--- config.mk ---
export PLATFORM = ihp-sg13g2
export DESIGN_NAME = dpwm_duty_sched
export DESIGN_NICKNAME = d
export VERILOG_FILES = /design/src/rtl/dpwm_duty_sched.sv
export SDC_FILE = /design/constraint.sdc
export NUM_CORES = 1
export LEC_CHECK = 0
export BUFFER_PORTS_ARGS = -buffer_cell sg13g2_buf_2
export CORE_ASPECT_RATIO = 0.5
export CORE_MARGIN = 20
export CORE_UTILIZATION = 45
export CTS_CLUSTER_SIZE = 8
export DETAILED_ROUTE_END_ITERATION = 8
export GPL_TIMING_DRIVEN = 0
export HOLD_SLACK_MARGIN = 0.03
export PLACE_DENSITY = 0.65
export RECOVER_POWER = 25
export SLEW_MARGIN = 20
export SYNTH_ARGS = -nofsm -noshare
export SYNTH_HDL_FRONTEND = slang
export SYNTH_SLANG_ARGS = --single-unit
--- constraint.sdc ---
create_clock -name clk -period 4.6 [get_ports clk]
set_input_delay 0.69 -clock clk [delete_from_list [all_inputs] [get_ports clk]]
set_output_delay 0.69 -clock clk [all_outputs]
set_load 0.005 [all_outputs]
--- src/rtl/dpwm_duty_sched.sv ---
// dpwm_duty_sched: clamps compensator duty commands, soft-starts and fault-gates them, and hands them to the DPWM only at period boundaries
module dpwm_duty_sched #(
  parameter int DW      = 9,
  parameter int CNT_W   = 6,
  parameter int DMAX    = 460,
  parameter int DMIN    = 0,
  parameter int SS_STEP = 4,
  parameter int SS_DIV  = 2
) (
  input  logic          clk,
  input  logic          rst,
  input  logic          en,
  input  logic          fault,
  input  logic [DW-1:0] d_cmd,
  input  logic          d_cmd_vld,
  output logic          d_cmd_rdy,
  output logic [DW-1:0] d_n_out,
  output logic          pwm_en,
  output logic          period_tick,
  output logic [1:0]    state
);
  typedef enum logic [1:0] {IDLE, SOFTSTART, RUN, FLT} state_t;
  localparam logic [DW-1:0] DMAX_W = DW'(DMAX);
  localparam logic [DW-1:0] DMIN_W = DW'(DMIN);
  localparam int SW = SS_DIV > 1 ? $clog2(SS_DIV) : 1;
  localparam logic [SW-1:0] SS_LAST = SW'(SS_DIV - 1);
  state_t st, st_n;
  logic [CNT_W-1:0] pcnt, pcnt_n;
  logic [DW-1:0] shadow, shadow_n, ramp, ramp_n, d_n, clamped, sh_eff, ramp_sat;
  logic [DW:0] ramp_sum;
  logic [SW-1:0] ss_cnt, ss_n;
  logic pen_n, cap, last;
  assign state = st;
  assign d_cmd_rdy = (st == SOFTSTART) || (st == RUN);
  assign pcnt_n = pcnt + 1'b1;
  assign cap = d_cmd_vld && d_cmd_rdy && !fault;
  assign clamped = d_cmd > DMAX_W ? DMAX_W : (d_cmd <= DMIN_W ? DMIN_W : d_cmd);
  // a command captured in the boundary cycle is forwarded straight into that boundary's update
  assign sh_eff = cap ? clamped : shadow;
  assign ramp_sum = {1'b0, ramp} + (DW + 1)'(SS_STEP);
  assign ramp_sat = ramp_sum > {1'b0, DMAX_W} ? DMAX_W : ramp_sum[DW-1:0];
  assign last = ss_cnt == SS_LAST;
  always_ff @(posedge clk or posedge rst)
    if (rst) begin
      st          <= IDLE;
      pcnt        <= '0;
      period_tick <= 1'b0;
      d_n_out     <= '0;
      pwm_en      <= 1'b0;
      shadow      <= '0;
      ramp        <= '0;
      ss_cnt      <= '0;
    end else begin
      st          <= st_n;
      pcnt        <= pcnt_n;
      period_tick <= &pcnt_n;
      d_n_out     <= d_n;
      pwm_en      <= pen_n;
      shadow      <= shadow_n;
      ramp        <= ramp_n;
      ss_cnt      <= ss_n;
    end
  always_comb begin
    st_n     = st;
    d_n      = d_n_out;
    pen_n    = pwm_en;
    shadow_n = sh_eff;
    ramp_n   = ramp;
    ss_n     = ss_cnt;
    if (fault && st != FLT) begin
      st_n  = FLT;
      pen_n = 1'b0;
      d_n   = '0;
    end else if (st == FLT) begin
      if (!en && !fault) begin
        st_n     = IDLE;
        shadow_n = '0;
      end
    end else if (st == IDLE) begin
      if (en && period_tick) begin
        st_n   = SOFTSTART;
        ramp_n = '0;
        ss_n   = '0;
        pen_n  = 1'b1;
      end
    end else if (!en) begin
      st_n   = IDLE;
      pen_n  = 1'b0;
      d_n    = '0;
      ramp_n = '0;
    end else if (period_tick) begin
      if (st == RUN) d_n = sh_eff;
      else begin
        d_n    = sh_eff < ramp ? sh_eff : ramp;
        ss_n   = last ? '0 : ss_cnt + 1'b1;
        ramp_n = last ? ramp_sat : ramp;
        st_n   = ramp == DMAX_W ? RUN : SOFTSTART;
      end
    end
  end
endmodule

==> results of run 1 <==
state kept, by name, summed over array words and instances, names as in the netlist:
name and cells:
ramp 7, pcnt 6, pwm_en 1, shadow 9, period_tick 1, state 2
last 1, d_n_out 9
critical path, stage by stage (launching register included):
cell             delay [ns]
sg13g2_dfrbpq_1        0.23
sg13g2_buf_16          0.10
sg13g2_buf_1           0.16
sg13g2_xnor2_1         0.14
sg13g2_inv_2           0.05
sg13g2_buf_1           0.18
sg13g2_nand2_2         0.11
sg13g2_buf_1           0.17
sg13g2_a21oi_1         0.14
sg13g2_a22oi_1         0.10
sg13g2_a221oi_1        0.17
sg13g2_a21oi_2         0.21
sg13g2_mux2_1          0.18
sg13g2_o21ai_1         0.09
layer usage:
metal   GRT usage, %  vias to the layer above  share of wire (%)
Metal5             0                        -                  0
Metal4         0.261                        0                3.0
Metal3          10.7                       53                 49
Metal2          15.0                      893                 48
Metal1             -                     1020                  -
layout make-up:
cell class,instances,area (um^2)
Fill cell,468,3550
Multi-Input combinational cell,187,1830
Sequential cell,36,1760
Timing Repair Buffer,41,343
Inverter,24,132
Clock buffer,9,131
Buffer,7,120
Clock inverter,4,21.8
worst min-delay path by stage:
stage	endpoint	from	cells past startpoint
final	pcnt[5]	pcnt[5]	1
after global routing	pcnt[3]	pcnt[3]	1
after CTS	pcnt[3]	pcnt[3]	1
after detailed placement	pcnt[3]	pcnt[3]	1
after global placement	d_n_out[5]	d_n_out[5]	2
after floorplan	pcnt[5]	pcnt[5]	1
placed cells by master (no fill, tap or decap), types with 2 or more instances in the layout:
cell type	instances
sg13g2_dfrbpq_1	36
sg13g2_o21ai_1	28
sg13g2_inv_1	27
sg13g2_nand2_1	26
sg13g2_buf_2	25
sg13g2_nor2_1	21
sg13g2_buf_1	19
sg13g2_a21oi_1	17
sg13g2_a22oi_1	12
sg13g2_buf_4	11
sg13g2_nor3_1	9
sg13g2_nand4_1	9
sg13g2_nor2b_1	8
sg13g2_nand3_1	8
sg13g2_a21o_1	7
sg13g2_nand2b_1	7
sg13g2_mux2_1	6
sg13g2_and2_1	5
sg13g2_xnor2_1	5
sg13g2_a221oi_1	4
sg13g2_nand3b_1	3
sg13g2_nor4_1	2
through the flow:
step	util (%)	area, um^2
floorplan	-	3850
global placement	51.7	4090
detailed placement	53.1	4190
CTS	55.1	4350
global route	55.0	4350
finish	55.0	4350
Yosys cell counts (all sizes together):
cell,count
dfrbpq,36
o21ai,28
nand2,27
inv,24
nor2,22
a21oi,18
a22oi,12
nand4,9
nor2b,9
nor3,9
nand3,8
a21o,7
buf,7
mux2,7
nand2b,7
and2,5
xnor2,5
a221oi,4
nand3b,3
nor4,2
and3,1
and4,1
or2,1
or3,1
xor2,1
logic make-up after synthesis:
family,after synthesis
XOR/XNOR,6
flip-flops,36
multiplexers,7
buffers and inverters,31
AO/OA/AOI/OAI,69
AND/OR/NAND/NOR,105
power breakdown:
part           total (uW)  switching, uW  internal (uW)
combinational         130           71.6           58.6
clock                 157           82.2           74.3
sequential            463           13.3            450
==> reports/summary.txt, run 1 <==
========================================================================================
Number of different library cells in the post-synthesis netlist                       34
Crit share post-route                                                              47.5%
Number of core rows                                                                   16
Final Power                                                                       750 uW
CP Data Required Time                                                            4.69 ns
Setup repair after global routing missed its margin                                false
HPWL Detailed                                                                    6060 um
Critical path endpoint category                                                 register
Warning count from the yosys run                                                       1
Worst setup endpoint                                                          d_n_out[2]
Number of buffers inserted during clock tree synthesis                                 9
Power per cell area                                                          173 nW/um^2
Core area                                                                      7900 um^2
Register area share after synthesis                                                45.8%
Max Buffers Root-to-Sink                                                               2
Worst vdd rail ir drop                                                           1.84 mV
FF+latch count, synth                                                                 36
Last weighted congestion value of the routability-driven placer                    0.480
Root Buffer                                                                 sg13g2_buf_4
Final wirelength                                                                 7770 um
Number of inserted diodes                                                              0
WHS                                                                             0.282 ns
TritonCTS clock tree                                                               built
Metal4 WL post-DR                                                                 231 um
Final non-filler cell total                                                          308
Final global-route overflow total                                                      0
Wire length of the first global-routing pass                                    12500 um
Hold Violations, Final                                                                 0
Initial cell density of the core                                                   48.8%
Die height                                                                        105 um
Critical path startpoint category                                               register
Setup_tns                                                                           0 ns
Number of max-slew violations in the final report                                      0
Share of post-route cells with drive strength above 1                              14.3%
H-tree depth                                                                           3
Num tapcells                                                                           0
Vias                                                                                1966
Setup skew after layout                                                       0.00718 ns
Wire length per cell                                                             25.2 um
Capture instance of the worst register-to-register path                       d_n_out[2]
Yosys top cell area share                                                          45.8%
Sum of Metal3 wire segment lengths after detailed routing                        3840 um
Mux cell area share after synthesis                                                3.35%
Number of setup violations in the final report                                         0
Net count, final                                                                     320
Antenna violations before repair                                                       0
Netlist area before placement                                                  3850 um^2
Number of search-and-repair iterations in the first detailed-routing pass              4
FF-to-FF path depth                                                                   13
Number of sinks driven by the clock tree                                              36
Skew-Pair Late Insertion Delay                                                   0.24 ns
Synthesized area per cell                                                      15.2 um^2
Net count after synthesis                                                            268
Synthesized-area fraction occupied by and/or/nand/nor cells                        23.8%
Max cap viols                                                                          0
Achievable clock frequency                                                     0.458 GHz
Floorplan die width                                                               171 um
Drt first-iter violations                                                            173
Cell count after placement                                                           295
Minimum setup slack after placement                                              2.22 ns
Top-level port count                                                                  28
Pin count of the biggest net entering global routing                                   9
Clock Pin Slew Worst Setup and Hold Paths                                        0.04 ns
First element of the critical path                                              state[1]
DRC Markers                                                                            0
Fin worst setup slack                                                            2.42 ns
Leading area contributor after synthesis                                    sg13g2_dfrbpq_1
Post-CTS setup buffers                                                                 0
Shortest period the worst path allows                                            2.18 ns
Area fraction in compound gates after synthesis                                    18.2%
Worst-Margin Slew                                                               0.425 ns
ANT nets after route                                                                   0
WS Path Type                                                                register to register
Dominant cells by area after synthesis                                      sg13g2_dfrbpq_1 (46%), sg13g2_o21ai_1 (6.6%), sg13g2_nand2_1 (4.9%), sg13g2_a21oi_1 (4.0%), sg13g2_nor2_1 (4.0%)
Worst hold-check path type                                                  register to register
Die area                                                                      18000 um^2
Endpoint arrival time on the critical path                                       2.28 ns
Overall routing resource usage                                                     6.35%
Number of global-route vias before repair                                           2039
Startpoint of the lowest-slack register-to-register path                        state[1]
Tightest slew margin relative to the limit                                         83.1%
Fraction of synthesized cell area in xor and xnor cells                            2.26%
Number of cells produced by synthesis                                                254
Max-fanout violation count                                                             0
DRT Metal2 WL                                                                    3700 um
Maximum fanout along the worst path                                                    8
Combinational family with the most area after synthesis                     simple AND/OR/NAND/NOR gates
Port Buf Inserts                                                                      26
Pleak                                                                           0.239 uW
Hold-fix buffer count after cts                                                        0
Routed vias/inst                                                                    6.38
Resized cells post-CTS                                                                 0
Area growth from synthesis to layout                                               12.9%
Status                                                                      complete, no violations
Setup slack, reg-to-reg                                                          2.42 ns
========================================================================================
Power figures use the tool's default switching activity.
==> run 2: changes to the inputs <==
--- a/config.mk
+++ b/config.mk
@@ -13,7 +13,7 @@
 export DETAILED_ROUTE_END_ITERATION = 8
 export GPL_TIMING_DRIVEN = 0
 export HOLD_SLACK_MARGIN = 0.03
-export PLACE_DENSITY = 0.65
+export PLACE_DENSITY = 0.68
 export RECOVER_POWER = 25
 export SLEW_MARGIN = 20
 export SYNTH_ARGS = -nofsm -noshare
==> constraint.sdc (replaced) <==
create_clock -name clk -period 1.9 [get_ports clk]
set_input_delay 0.285 -clock clk [delete_from_list [all_inputs] [get_ports clk]]
set_output_delay 0.285 -clock clk [all_outputs]
set_load 0.005 [all_outputs]
==> run 2 against run 1 <==
  * Hold slack worse by 0.012 ns
  * Total power up 150%
  * First-iteration DRC count down 4.0%
  * Critical endpoint is now d_n_out[3]
==> reports/summary.txt, run 2 (synthesis results as in run 1) <==
========================================================================================
Critical path endpoint category                                                 register   unchanged
Pin count of the biggest net entering global routing                                   9   unchanged
Number of setup violations in the final report                                         0   unchanged
ANT nets after route                                                                   0   unchanged
HPWL Detailed                                                                    6250 um   was 6060 um
Area growth from synthesis to layout                                               17.9%   was 12.9%
Overall routing resource usage                                                     6.72%   was 6.35%
Minimum setup slack after placement                                            -0.266 ns   was 2.22 ns
Clock network fraction of design power                                             19.4%   was 20.9%
Share of post-route cells with drive strength above 1                              15.2%   was 14.3%
Worst setup endpoint                                                          d_n_out[3]   was d_n_out[2]
Num tapcells                                                                           0   unchanged
Sum of Metal3 wire segment lengths after detailed routing                        3930 um   was 3840 um
Capture instance of the worst register-to-register path                       d_n_out[3]   was d_n_out[2]
Core area                                                                      7900 um^2   unchanged
Sequential power share                                                             60.3%   was 61.8%
Initial cell density of the core                                                   48.8%   unchanged
Endpoint arrival time on the critical path                                       1.96 ns   was 2.28 ns
Final core utilization                                                             57.5%   was 55.0%
DRT Metal2 WL                                                                    4000 um   was 3700 um
Startpoint of the lowest-slack register-to-register path                        state[1]   unchanged
Comb pwr share                                                                     20.3%   was 17.4%
Number of max-slew violations in the final report                                      0   unchanged
Number of core rows                                                                   16   unchanged
DRC Markers                                                                            0   unchanged
Maximum fanout along the worst path                                                    7   was 8
FF-to-FF path depth                                                                   13   unchanged
Vias                                                                                2083   was 1966
Worst-Margin Slew                                                               0.417 ns   was 0.425 ns
Worst vdd rail ir drop                                                           4.77 mV   was 1.84 mV
H-tree depth                                                                           3   unchanged
Final non-filler cell total                                                          330   was 308
Number of sinks driven by the clock tree                                              36   unchanged
WS Path Type                                                                register to register   unchanged
Antenna violations before repair                                                       0   unchanged
Setup skew after layout                                                       0.00399 ns   was 0.00718 ns
Status                                                                      complete, no violations   unchanged
Setup slack, reg-to-reg                                                          0.03 ns   was 2.42 ns
Wire length per cell                                                             25.5 um   was 25.2 um
First element of the critical path                                              state[1]   unchanged
Number of buffers inserted during clock tree synthesis                                 9   unchanged
Port Buf Inserts                                                                      26   unchanged
Fraction of power spent switching nets                                             21.9%   was 22.3%
Final wirelength                                                                 8420 um   was 7770 um
Clock Pin Slew Worst Setup and Hold Paths                                        0.04 ns   about the same
Cell count after placement                                                           295   unchanged
Fill count                                                                           438   was 468
TritonCTS clock tree                                                               built   unchanged
Floorplan die width                                                               171 um   unchanged
CP Data Required Time                                                            1.98 ns   was 4.69 ns
Number of global-route vias before repair                                           2125   was 2039
Die area                                                                      18000 um^2   unchanged
Final global-route overflow total                                                      0   unchanged
Max-fanout violation count                                                             0   unchanged
Achievable clock frequency                                                     0.534 GHz   was 0.458 GHz
Number of inserted diodes                                                              0   unchanged
Setup repair after global routing missed its margin                                 true   was false
Total area of sequential cells                                                 1770 um^2   was 1760 um^2
Cell internal power dissipation                                                  1450 uW   was 583 uW
Switching power of the nets                                                       408 uW   was 167 uW
Number of search-and-repair iterations in the first detailed-routing pass              4   unchanged
Hold-fix buffer count after cts                                                        0   unchanged
Fin worst setup slack                                                          0.0267 ns   was 2.42 ns
Most common cell after layout, fill and taps aside                          sg13g2_buf_1   was sg13g2_dfrbpq_1
Net count, final                                                                     342   was 320
Hold Path Depth                                                                        2   was 1
Commonest non-fill, non-tap cells in the layout                             sg13g2_buf_1 (36), sg13g2_dfrbpq_1 (35), sg13g2_o21ai_1 (28)   was sg13g2_dfrbpq_1 (36), sg13g2_o21ai_1 (28), sg13g2_inv_1 (27)
Routed vias/inst                                                                    6.31   was 6.38
Skew-Pair Late Insertion Delay                                                   0.23 ns   was 0.24 ns
Max Buffers Root-to-Sink                                                               2   unchanged
Root Buffer                                                                 sg13g2_buf_4   unchanged
Last weighted congestion value of the routability-driven placer                    0.471   was 0.480
Multi-input gate area                                                          1830 um^2   unchanged
Top Registers                                                               d_n_out x9, shadow x9, ramp x7   unchanged
Metal4 WL post-DR                                                                 491 um   was 231 um
Wire length of the first global-routing pass                                    13400 um   was 12500 um
Tightest slew margin relative to the limit                                         83.4%   was 83.1%
Worst hold-check path type                                                  input pin to register   was register to register
Pleak                                                                           0.234 uW   was 0.239 uW
Drt first-iter violations                                                            166   was 173
Critical path startpoint category                                               register   unchanged
Shortest period the worst path allows                                            1.87 ns   was 2.18 ns
Power per cell area                                                          410 nW/um^2   was 173 nW/um^2
Die height                                                                        105 um   unchanged
Max cap viols                                                                          0   unchanged
Hold Violations, Final                                                                 0   unchanged
Crit share post-route                                                              98.6%   was 47.5%
Top-level port count                                                                  28   unchanged
========================================================================================
## run 2: critical path, cell delays in order, from the launching register on
cell,delay [ns]
sg13g2_dfrbpq_2,0.21
sg13g2_buf_8,0.08
sg13g2_xnor2_1,0.10
sg13g2_buf_1,0.10
sg13g2_inv_2,0.04
sg13g2_buf_8,0.08
sg13g2_a221oi_1,0.18
sg13g2_a21oi_1,0.12
sg13g2_a221oi_1,0.18
sg13g2_nand3b_1,0.14
sg13g2_a21oi_2,0.11
sg13g2_buf_8,0.10
sg13g2_mux2_1,0.17
sg13g2_o21ai_1,0.09
## run 2: worst min-delay path by stage
stage / endpoint / start / slack, ns
finish: pwm_en / fault / 0.27
detailed placement: pcnt[5] / pcnt[5] / 0.27
CTS: pwm_en / fault / 0.26
global route: pwm_en / fault / 0.27
floorplan: pcnt[5] / pcnt[5] / 0.26
global placement: pcnt[3] / pcnt[3] / 0.27
## run 2: timing repair
action,4_1_cts,5_1_grt
setup buffers,17,7
setup endpoints to repair,8,9
gates resized for setup,8,3
hold endpoints to repair,0,0
pin swaps,10,9
## run 2: power by group through the flow
stage	combinational [uW]	sequential (uW)	clock (uW)
after floorplan	233	1120	0
after global placement	300	1130	0
after detailed placement	315	1130	0
after CTS	338	1120	373
after global routing	413	1130	411
final	378	1120	361
## run 2: final cells by class
cell class	count	share of cell area, %
multi-input combinational	187	40.4
sequential	36	38.9
timing repair buffer	64	12.8
inverter	24	2.92
clock buffer	9	2.88
buffer	6	1.64
clock inverter	4	0.480
## run 2: stage by stage
stage          total power (uW)  TNS [ns]  hold slack [ns]  instance area, um^2
6_report                   1860         0            0.270                 4540
5_1_grt                    1950    -0.485            0.268                 4540
4_1_cts                    1830         0            0.261                 4460
3_5_place_dp               1450     -1.84            0.274                 4190
3_3_place_gp               1430         0            0.271                 4090
2_1_floorplan              1360         0            0.259                 3850
## run 2: routing by layer
layer,vias to the layer above,track usage [%],part of all wire (%)
Metal5,-,0,0
Metal1,1069,-,-
Metal4,0,0.365,5.8
Metal3,82,11.1,47
Metal2,932,16.1,47
